--- src/rtl/io_map_pkg.sv ---
// Address map, status bit positions and display states
// shared by the MMIO peripheral and its testbench.
package io_map_pkg;

  localparam logic [31:0] A_SEG     = 32'h0000_0000;
  localparam logic [31:0] A_LED     = 32'h0000_0004;
  localparam logic [31:0] A_BLINK   = 32'h0000_0008;
  localparam logic [31:0] A_DWELL   = 32'h0000_000C;
  localparam logic [31:0] A_STAT    = 32'h0000_0010;
  localparam logic [31:0] A_TEST    = 32'h0000_0014;
  localparam logic [31:0] A_IN_BASE = 32'h0000_0020;

  localparam int STAT_OVF   = 31;
  localparam int STAT_FULL  = 30;
  localparam int STAT_EMPTY = 29;

  localparam int CTL_CLR_OVF = 0;
  localparam int CTL_FLUSH   = 1;

  typedef enum logic {
    IDLE,
    SHOW
  } disp_state_t;

  function automatic logic [31:0] in_addr(input int k);
    return A_IN_BASE + 32'(4 * k);
  endfunction

endpackage

--- src/rtl/io_fifo.sv ---
// Synchronous display FIFO; exposes head and the entry
// behind it so the display can advance without a gap.
module io_fifo #(
  parameter int DEPTH = 32,
  parameter int W     = 24
) (
  input  logic                       clk,
  input  logic                       rst,
  input  logic                       push,
  input  logic                       pop,
  input  logic                       flush,
  input  logic [W-1:0]               din,
  output logic [W-1:0]               head,
  output logic [W-1:0]               second,
  output logic [$clog2(DEPTH):0]     count,
  output logic                       full,
  output logic                       empty
);

  localparam int AW = $clog2(DEPTH);
  localparam int CW = AW + 1;

  logic [W-1:0]  mem [DEPTH];
  logic [AW-1:0] rd_ptr;
  logic [AW-1:0] wr_ptr;
  logic [AW-1:0] rd_nxt;
  logic [CW-1:0] cnt;
  logic          do_push;
  logic          do_pop;

  assign full    = (cnt == CW'(DEPTH));
  assign empty   = (cnt == '0);
  assign do_push = push & ~full & ~flush;
  assign do_pop  = pop & ~empty & ~flush;
  assign rd_nxt  = rd_ptr + AW'(1);
  assign head    = mem[rd_ptr];
  assign second  = mem[rd_nxt];
  assign count   = cnt;

  always_ff @(posedge clk) begin
    if (rst || flush) begin
      rd_ptr <= '0;
      wr_ptr <= '0;
      cnt    <= '0;
    end else begin
      if (do_push) wr_ptr <= wr_ptr + AW'(1);
      if (do_pop)  rd_ptr <= rd_nxt;
      cnt <= cnt + CW'(do_push) - CW'(do_pop);
    end
  end

  always_ff @(posedge clk) begin
    if (do_push && !rst) mem[wr_ptr] <= din;
  end

endmodule

--- src/rtl/mmio_periph.sv ---
// Memory-mapped I/O block: queued 7-seg display with dwell,
// LEDs, blink timer, latched input channels, status/control.
module mmio_periph
  import io_map_pkg::*;
#(
  parameter int SEG_W        = 24,
  parameter int DEPTH        = 32,
  parameter int DWELL_CYCLES = 100_000_000,
  parameter int LED_W        = 16,
  parameter int IN_CH        = 2,
  parameter int IN_W         = 8,
  parameter int TEST_W       = 3
) (
  input  logic              clk,
  input  logic              rst,
  input  logic              io_we,
  input  logic [31:0]       io_addr,
  input  logic [31:0]       io_wdata,
  output logic [31:0]       io_rdata,
  input  logic [IN_CH-1:0]  in_enter,
  input  logic [IN_W-1:0]   in_data,
  input  logic [TEST_W-1:0] test_in,
  output logic [SEG_W-1:0]  seg_out,
  output logic [LED_W-1:0]  led_out,
  output logic              blink_out,
  output logic              q_full,
  output logic              q_empty
);

  localparam int CW = $clog2(DEPTH) + 1;

  disp_state_t      state;
  logic [31:0]      timer;
  logic [31:0]      dwell;
  logic [31:0]      blink_cnt;
  logic             ovf;
  logic [IN_W-1:0]  in_reg [IN_CH];

  logic [SEG_W-1:0] head;
  logic [SEG_W-1:0] second;
  logic [CW-1:0]    count;

  logic wr_seg;
  logic wr_led;
  logic wr_blink;
  logic wr_dwell;
  logic wr_stat;
  logic flush;
  logic pop;

  assign wr_seg   = io_we && (io_addr == A_SEG);
  assign wr_led   = io_we && (io_addr == A_LED);
  assign wr_blink = io_we && (io_addr == A_BLINK);
  assign wr_dwell = io_we && (io_addr == A_DWELL);
  assign wr_stat  = io_we && (io_addr == A_STAT);
  assign flush    = wr_stat && io_wdata[CTL_FLUSH];
  assign pop      = (state == SHOW) && (timer == '0);

  io_fifo #(
    .DEPTH (DEPTH),
    .W     (SEG_W)
  ) u_fifo (
    .clk    (clk),
    .rst    (rst),
    .push   (wr_seg),
    .pop    (pop),
    .flush  (flush),
    .din    (io_wdata[SEG_W-1:0]),
    .head   (head),
    .second (second),
    .count  (count),
    .full   (q_full),
    .empty  (q_empty)
  );

  always_ff @(posedge clk) begin
    if (rst || flush) begin
      state   <= IDLE;
      seg_out <= '0;
      timer   <= '0;
    end else begin
      unique case (state)
        IDLE: begin
          if (!q_empty) begin
            seg_out <= head;
            timer   <= dwell - 32'd1;
            state   <= SHOW;
          end
        end
        SHOW: begin
          if (timer != '0) begin
            timer <= timer - 32'd1;
          end else if (count > CW'(1)) begin
            seg_out <= second;
            timer   <= dwell - 32'd1;
          end else begin
            seg_out <= '0;
            state   <= IDLE;
          end
        end
        default: state <= IDLE;
      endcase
    end
  end

  always_ff @(posedge clk) begin
    if (rst) begin
      led_out   <= '0;
      blink_cnt <= '0;
      dwell     <= 32'(DWELL_CYCLES);
      ovf       <= 1'b0;
    end else begin
      if (wr_led) led_out <= io_wdata[LED_W-1:0];
      if (wr_blink)
        blink_cnt <= io_wdata;
      else if (blink_cnt != '0)
        blink_cnt <= blink_cnt - 32'd1;
      // zero dwell would underflow the timer
      if (wr_dwell)
        dwell <= (io_wdata == '0) ? 32'd1 : io_wdata;
      if (wr_seg && q_full)
        ovf <= 1'b1;
      else if (wr_stat && io_wdata[CTL_CLR_OVF])
        ovf <= 1'b0;
    end
  end

  always_ff @(posedge clk) begin
    for (int k = 0; k < IN_CH; k++) begin
      if (rst)
        in_reg[k] <= '0;
      else if (in_enter[k])
        in_reg[k] <= in_data;
    end
  end

  assign blink_out = (blink_cnt != '0);

  logic [31:0]     stat;
  logic            hit_in;
  logic [IN_W-1:0] in_sel;
  logic            hit_stat;
  logic            hit_dwell;
  logic            hit_test;

  assign hit_stat  = (io_addr == A_STAT);
  assign hit_dwell = (io_addr == A_DWELL);
  assign hit_test  = (io_addr == A_TEST);

  always_comb begin
    stat             = '0;
    stat[STAT_OVF]   = ovf;
    stat[STAT_FULL]  = q_full;
    stat[STAT_EMPTY] = q_empty;
    stat[CW-1:0]     = count;
  end

  always_comb begin
    hit_in = 1'b0;
    in_sel = '0;
    for (int k = 0; k < IN_CH; k++) begin
      if (io_addr == in_addr(k)) begin
        hit_in = 1'b1;
        in_sel = in_reg[k];
      end
    end
  end

  always_comb begin
    io_rdata = '0;
    if (!io_we) begin
      unique case (1'b1)
        hit_stat:  io_rdata = stat;
        hit_dwell: io_rdata = dwell;
        hit_test:  io_rdata = 32'(test_in);
        hit_in:    io_rdata = 32'(in_sel);
        default:   io_rdata = '0;
      endcase
    end
  end

endmodule

--- config.mk ---
export PLATFORM = ihp-sg13g2
export DESIGN_NAME = mmio_periph
export DESIGN_NICKNAME = d
export VERILOG_FILES = /design/src/rtl/io_map_pkg.sv /design/src/rtl/io_fifo.sv /design/src/rtl/mmio_periph.sv
export SDC_FILE = /design/constraint.sdc
export NUM_CORES = 2
export LEC_CHECK = 0
export ABC_AREA = 1
export ABC_CLOCK_PERIOD_IN_PS = 5500
export BUFFER_PORTS_ARGS = -buffer_cell sg13g2_buf_1
export CORE_UTILIZATION = 40
export CTS_CLUSTER_SIZE = 5
export DETAILED_ROUTE_END_ITERATION = 10
export HOLD_SLACK_MARGIN = 0.02
export PLACE_DENSITY = 0.61
export SLEW_MARGIN = 20
export SYNTH_ARGS = -nofsm -noshare
export SYNTH_HDL_FRONTEND = slang
export SYNTH_SLANG_ARGS = --single-unit
--- constraint.sdc ---
create_clock -name clk -period 5.5 [get_ports clk]
set_clock_uncertainty 0.05 [all_clocks]
set_input_delay 0.275 -clock clk [delete_from_list [all_inputs] [get_ports clk]]
set_output_delay 0.275 -clock clk [all_outputs]
set_load 0.01 [all_outputs]
Word level (Yosys, flattened, before mapping)
Memory sizes are Yosys's and may differ from the RTL's. A register that Yosys moved wholly into a read port is not among the register bits.
Index checks and enable logic that the tools add are counted.
{ "classes": {"eq_ne": 11, "n_lt_le_gt_ge": 1, "reduce_logical": 22, "n_addsub": 7, "n_bitwise": 10, "mux": 37} }
{ "op_table": {"columns": ["op", "count"], "rows": [
  ["$mux W32", 7],
  ["$pmux W32 S4", 1],
  ["$logic_not A32 Y1", 3],
  ["$sub A32 B1 Y32 const B", 3],
  ["$mux W24", 3],
  ["$eq A32 B4 Y1 const B", 2],
  ["$eq A32 B5 Y1 const B", 2],
  ["$eq A32 B6 Y1 const B", 2],
  ["$pmux W32 S2", 1],
  ["$reduce_bool A32 Y1", 2],
  ["$pmux W24 S2", 1],
  ["$eq A32 B3 Y1 const B", 1],
  ["$mux W8", 4],
  ["$mux W1", 17],
  ["$add A5 B1 Y5 const B", 2],
  ["$logic_and A1 B1 Y1", 10],
  ["$mux W5", 2],
  ["$add A6 B1 Y6", 1],
  ["$eq A6 B6 Y1 const B", 1],
  ["$gt A6 B1 Y1 const B", 1],
  ["$logic_not A6 Y1", 1],
  ["$sub A6 B1 Y6", 1],
  ["$and A1 B1 Y1", 4],
  ["$ne A2 B2 Y1 const B", 2],
  ["8 further kinds", 14]
]} }
{ "totals": {"ff_bits": 154, "mem_count": 2, "in_bits": 80, "wordCells": 100, "ram_bits": 784, "output_inout_bits": 75} }
{ "memory_table": {"columns": ["name", "words", "width", "read_ports", "rd_clocked_by_memory_dff", "wr", "line", "source"], "rows": [
  ["u_fifo.mem", 32, 24, 2, 1, 1, "io_fifo.sv:23", "logic [W-1:0] mem [DEPTH];"],
  ["in_reg", 2, 8, 2, 0, 2, "mmio_periph.sv:37", "logic [IN_W-1:0] in_reg [IN_CH];"]
]} }

Logic depth before layout (Yosys ltp)
{ "depth": {"word_depth": 8, "depth_mapped": 25, "ltp_nobuf": 22} }

Hierarchy
Synthesis repeated with hierarchy kept, for this count alone.
{ "hier_totals": {"hier_cells": 6418, "hier_area_um2": 95958.6} }
{ "by_module_without_submodules": {"columns": ["module", "instances", "seq_area_each_um2", "cells_per_inst", "area_each_um2"], "rows": [
  ["io_fifo", 1, 38652.2, 5199, 78868.2],
  ["mmio_periph", 1, 7544.3, 1219, 17090.4]
]} }

Least setup slack after synthesis
OpenSTA, ideal clock, no wires.
{ "synth_path": {"path_type": "reg2reg", "start": "reg blink_cnt[0]", "end": "reg blink_cnt[10]", "t_arrival_ns": 2.080, "path_stages_with_launch": 26, "path_buffers": 4, "required_ns": 5.333, "setup_time_ns": 0.117, "slack_ns": 3.253, "period_less_slack_ns": 2.247, "cell_sequence": "dfrbpq_1 buf_8 nor3_2 nand2_2 nor2_2 nand2_2 nor2_2 nand2_2 nor2_2 nand2_2 nor2_2 nand2_2 nor2_2 nand2_2 nor2_2 nand2_2 nor2_2 nand3_1 buf_4 nor3_2 nand2_2 nor2_2 nand2_2 buf_8 buf_16 and3_1"} }
{ "synth_via": {"elab_chain_cells": 3, "elab_cells_between_ends": 5, "classes_between": "add/sub (1); mux (2); reduce/logical (2)"} }
{ "synth_rtl": {"columns": ["element", "line", "source"], "rows": [
  ["start: declaration", "mmio_periph.sv:35", "logic [31:0] blink_cnt;"],
  ["start signal: assignment", "mmio_periph.sv:115", "blink_cnt <= io_wdata;"],
  ["start signal: assignment", "mmio_periph.sv:117", "blink_cnt <= blink_cnt - 32'd1;"],
  ["$sub A32 B1 Y32", "mmio_periph.sv:117", null],
  ["$mux W32", "mmio_periph.sv:116", "else if (blink_cnt != '0)"],
  ["$mux W32", "mmio_periph.sv:114", "if (wr_blink)"]
]} }
Several ways; a longest one is shown, not always the timed one. The select of a mux whose other input is x is not followed.
A chain may end at the register's enable or synchronous reset.

Worst setup path after layout
{ "layout_path": {"start": "reg timer[0]", "end": "reg seg_out[19]"} }
{ "layout_via": {"elab_chain_cells": 3} }
{ "layout_rtl": {"columns": ["element", "line", "source"], "rows": [
  ["start: declaration", "mmio_periph.sv:33", "logic [31:0] timer;"],
  ["start signal: assignment", "mmio_periph.sv:86", "timer <= dwell - 32'd1;"],
  ["start signal: assignment", "mmio_periph.sv:92", "timer <= timer - 32'd1;"],
  ["start signal: assignment", "mmio_periph.sv:95", "timer <= dwell - 32'd1;"],
  ["$reduce_bool A32 Y1", "mmio_periph.sv:91", "if (timer != '0) begin"],
  ["$ne A2 B2 Y1 (no source line)", null, null],
  ["$reduce_and A2 Y1 (no source line)", null, null],
  ["end signal: assignment", "mmio_periph.sv:94", "seg_out <= second;"],
  ["end: declaration", "mmio_periph.sv:23", "output logic [SEG_W-1:0] seg_out,"]
]} }
Every way passes these cells.

==> impl_summary.txt <==
----------------------------------------------------
[Power and ir drop]
  Net Switching ... 0.00306 W
  Leakage component of the power ... 8260 nW
  Internal Power ... 0.0159 W
  Part of the total power dissipated in the clock network ... 47.4%
  Logic pwr share ... 3.0%
  Switching part of the total power ... ~16%
  Total power density per cell area ... 164 nW/um^2
  Share of power burned in registers ... just under 50%
  Power after layout ... 0.0190 W
  IR drop worst, VDD ... ~0.0099 V

[Global route]
  GR Overflow Total ... 0
  Maximum number of pins on one net before global-route repair ... 17
  Antenna violations before repair ... 0
  Global-route wire length before repair ... 397000 um
  Overall global routing resource usage ... 12.5%
  Via count of the first global-routing pass ... 51700

[Drt]
  Detailed-route wire length ... 273000 um
  Routed WL per cell ... between 30 and 40 um
  Vias/cell ... 6.39
  Count of routing violations after the opening detailed-route iteration ... 3928
  Antenna violation net count after detailed routing ... 0
  Number of detailed-route iterations in the first pass ... 5
  DRC violations left ... 0
  Via count ... 53200

[Synth]
  Synthesized instance count ... around 6800
  Cell taking the most area after synthesis ... dfrbpq_1
  Number of unique standard cell types used by synthesis ... 33
  Number of storage elements in the synthesis netlist ... approximately 940
  Number of warnings issued by yosys ... 1
  Yosys top cell area share ... 48.2%
  Sequential cell area fraction in the yosys report ... 48.2%
  Main area contributors after synthesis ... dfrbpq_1 48%, o21ai_1 13%, nand2_1 11%, a21oi_1 5.7%, buf_1 4.9%
  Ys flop type ... dfrbpq_1
  Avg Cell Area, Syn ... between 10 and 15 um^2
  Mapped cell area ... approximately 96000 um^2

[Floorplan]
  FP Rows ... 129
  Core Region ... 239000 um^2
  Starting utilization of the core area ... 40.2%
  Chip width ... 525 um
  Full die area ... roughly 280000 um^2
  Die Span Y ... 525 um
  Tapcell Cnt ... 0
  Top Ports ... 155

[Critical path]
  Worst Path Class, Setup ... reg2reg
  Worst reg2reg path startpoint ... timer[0]$_SDFFE_PP0P_
  Setup slack of the worst register-to-register path ... approximately 1.9 ns
  Number of cell instances on the worst register-to-register path ... 16
  Largest fanout on the critical path ... 8
  Required time of the critical path ... ~5.8 ns
  Worst r2r dst ... seg_out[19]$_SDFFE_PP0P_
  Sort of element at the end of the critical path ... flip-flop
  Sort of element at the start of the critical path ... flip-flop
  Arr. time, crit path ... 3.81 ns

[Clock network]
  Clock slew at the register clock pins of the worst setup and hold paths ... 0.02 ns
  CTS tree ... built
  TritonCTS sink count ... 943
  Latest clock arrival within the worst-skew pair ... 0.43 ns
  Max Root-Sink Buffers ... 4
  Number of buffers inserted during clock tree synthesis ... 238
  Clock root buffer ... buf_16
  H-tree depth reported by CTS ... 5
  Number of buffers added for setup after CTS ... 0

[STA]
  Max-slew violation count ... 0
  Relative slew slack ... 72.8%
  Measured slew at the worst slew-check pin ... 0.682 ns
  Final hold violation count ... 0
  Period utilisation layout ... 64.7%
  Worst Hold Slack ... 0.105 ns
  Total Negative Setup Slacks ... 0 ns
  Min Tclk post-route ... 3.56 ns
  Highest Clock Rate ... 281 MHz
  Number of max-fanout violations in the final report ... 1
  Minimum setup slack in the final design ... 1.94 ns
  Setup violation total in the final timing report ... 0
  Unrepaired setup endpoints after global routing ... no

[Placed design]
  Placed wire-length estimate ... 208000 um
  IO buf count ... 154
  DP Worst Slack ... 1.84 ns
  RD Place Congestion ... 0.580

[Hold path]
  HP Start ... io_wdata[16]
  Destination of the worst hold path ... blink_cnt[16]$_SDFFE_PP0P_
  Cells on Worst Hold Path ... 3
  Type of the worst min-delay path ... in2reg

[Run]
  MaxCap Viol Count ... 0

[Final layout]
  Largest register by flop count ... u_fifo.mem
  Final-layout fill cell count ... between 10000 and 15000
  Fraction of layout cells with a size suffix above 1 ... 3.32%
  Max reg flops ... 768
  Layout area overhead ... 21.1%
  Fraction of the core area covered by cells at the end of the flow ... 48.7%
  Diode count ... 0
  Final #Nets ... 8409

[Status]
  Failing checks ... max-fanout violations
  Outcome ... complete, but fails checks

----------------------------------------------------
-- worst max-delay path by stage --
stage / startpoint / to / cells past startpoint
detailed placement: timer[0]$_SDFFE_PP0P_ / seg_out[19]$_SDFFE_PP0P_ / 16
finish: timer[0]$_SDFFE_PP0P_ / seg_out[19]$_SDFFE_PP0P_ / 16
CTS: timer[1]$_SDFFE_PP0P_ / seg_out[19]$_SDFFE_PP0P_ / 16
floorplan: blink_cnt[0]$_SDFFE_PP0P_ / blink_cnt[10]$_SDFFE_PP0P_ / 25
global route: timer[1]$_SDFFE_PP0P_ / seg_out[22]$_SDFFE_PP0P_ / 16
global placement: timer[0]$_SDFFE_PP0P_ / seg_out[0]$_SDFFE_PP0P_ / 16
-- timing repair --
item / 4_1_cts / 5_1_grt
gates resized for setup: 0 / 0
hold endpoints to repair: 55 / 0
hold buffers: 38 / 0
endpoints found under the setup margin: 0 / 0
-- cells by family after synthesis --
kind of cell    Yosys count  synth area share, %
compound gates         2250                 22.1
xor+xnor                 29                0.439
mux                      13                0.246
other cells               1              0.00757
simple gates           2488                 21.1
flops                   943                 48.2
buf+inv                1100                 7.85
-- final cells by class --
cell class                      count  area, um^2  area share, %
Clock buffer                      241       10900           9.41
Multi-Input combinational cell   4780       42200           36.3
Inverter                          388        2110           1.82
Clock inverter                      1        7.26        0.00625
Tie cell                          943        6840           5.89
Sequential cell                   943       46200           39.8
Timing Repair Buffer             1035        7860           6.77
-- per-stage QoR --
| step | instance area (um^2) | cells |
|---|---|---|
| floorplan | 103000 | 7766 |
| global placement | 105000 | 8051 |
| detailed placement | 105000 | 8051 |
| CTS | 116000 | 8331 |
| global route | 116000 | 8331 |
| finish | 116000 | 8331 |
-- power by group through the flow --
stage          sequential, W  combinational (W)  clock, W
3_5_place_dp         0.00949           0.000540         0
5_1_grt              0.00943           0.000651   0.00931
4_1_cts              0.00942           0.000560   0.00901
3_3_place_gp         0.00949           0.000531         0
2_1_floorplan        0.00948           0.000438         0
6_report             0.00943           0.000575   0.00901
-- layer usage --
layer   vias to the layer above  global-route usage [%]  routed length, um
Metal5                        -                 0.00617                797
Metal2                    24800                    27.8             124000
Metal3                     2389                    21.5             128000
Metal4                       89                    1.33              21200
Metal1                    25900                       -                  -
-- synth_stat cells (9+ instances only) --
| master | number |
|---|---|
| nand3b_1 | 9 |
| mux2_1 | 13 |
| nand2b_1 | 133 |
| a221oi_1 | 13 |
| nor2_2 | 12 |
| nand2_2 | 11 |
| nand4_1 | 100 |
| nor2b_1 | 81 |
| buf_2 | 52 |
| buf_1 | 647 |
| xnor2_1 | 22 |
| a22oi_1 | 149 |
| a21o_1 | 133 |
| nand3_1 | 508 |
| and3_1 | 17 |
| nor2_1 | 104 |
| buf_4 | 9 |
| a21oi_1 | 600 |
| and2_1 | 27 |
| nand2_1 | 1390 |
| nor4_1 | 19 |
| dfrbpq_1 | 943 |
| nor3_1 | 68 |
| o21ai_1 | 1355 |
| inv_1 | 387 |
-- cells in the final DEF (no fill, tap or decap), drive strengths merged --
master	count
a22oi	149
tiehi	943
nand3	508
inv	389
nor2	116
xor2	7
mux2	13
dfrbpq	943
nor2b	82
nand3b	9
a221oi	13
buf	1238
nand2	1401
a21oi	600
and2	27
xnor2	22
nor3	75
dlygate4sd3	38
and3	17
nor4	20
nand2b	133
a21o	133
nand4	100
o21ai	1355
-- critical path, stage by stage, from the launching register on --
cell      delay (ns)
dfrbpq_1        0.19
nor2_2          0.11
nand4_1         0.24
nor3_2          0.20
nand4_1         0.24
nor3_1          0.46
nand4_1         0.40
nor3_2          0.19
inv_1           0.06
o21ai_1         0.26
inv_1           0.29
buf_1           0.22
buf_1           0.15
buf_1           0.16
a21oi_1         0.11
a21oi_1         0.05
nor2_1          0.06
Note: power is estimated with default switching activity, not from simulation.
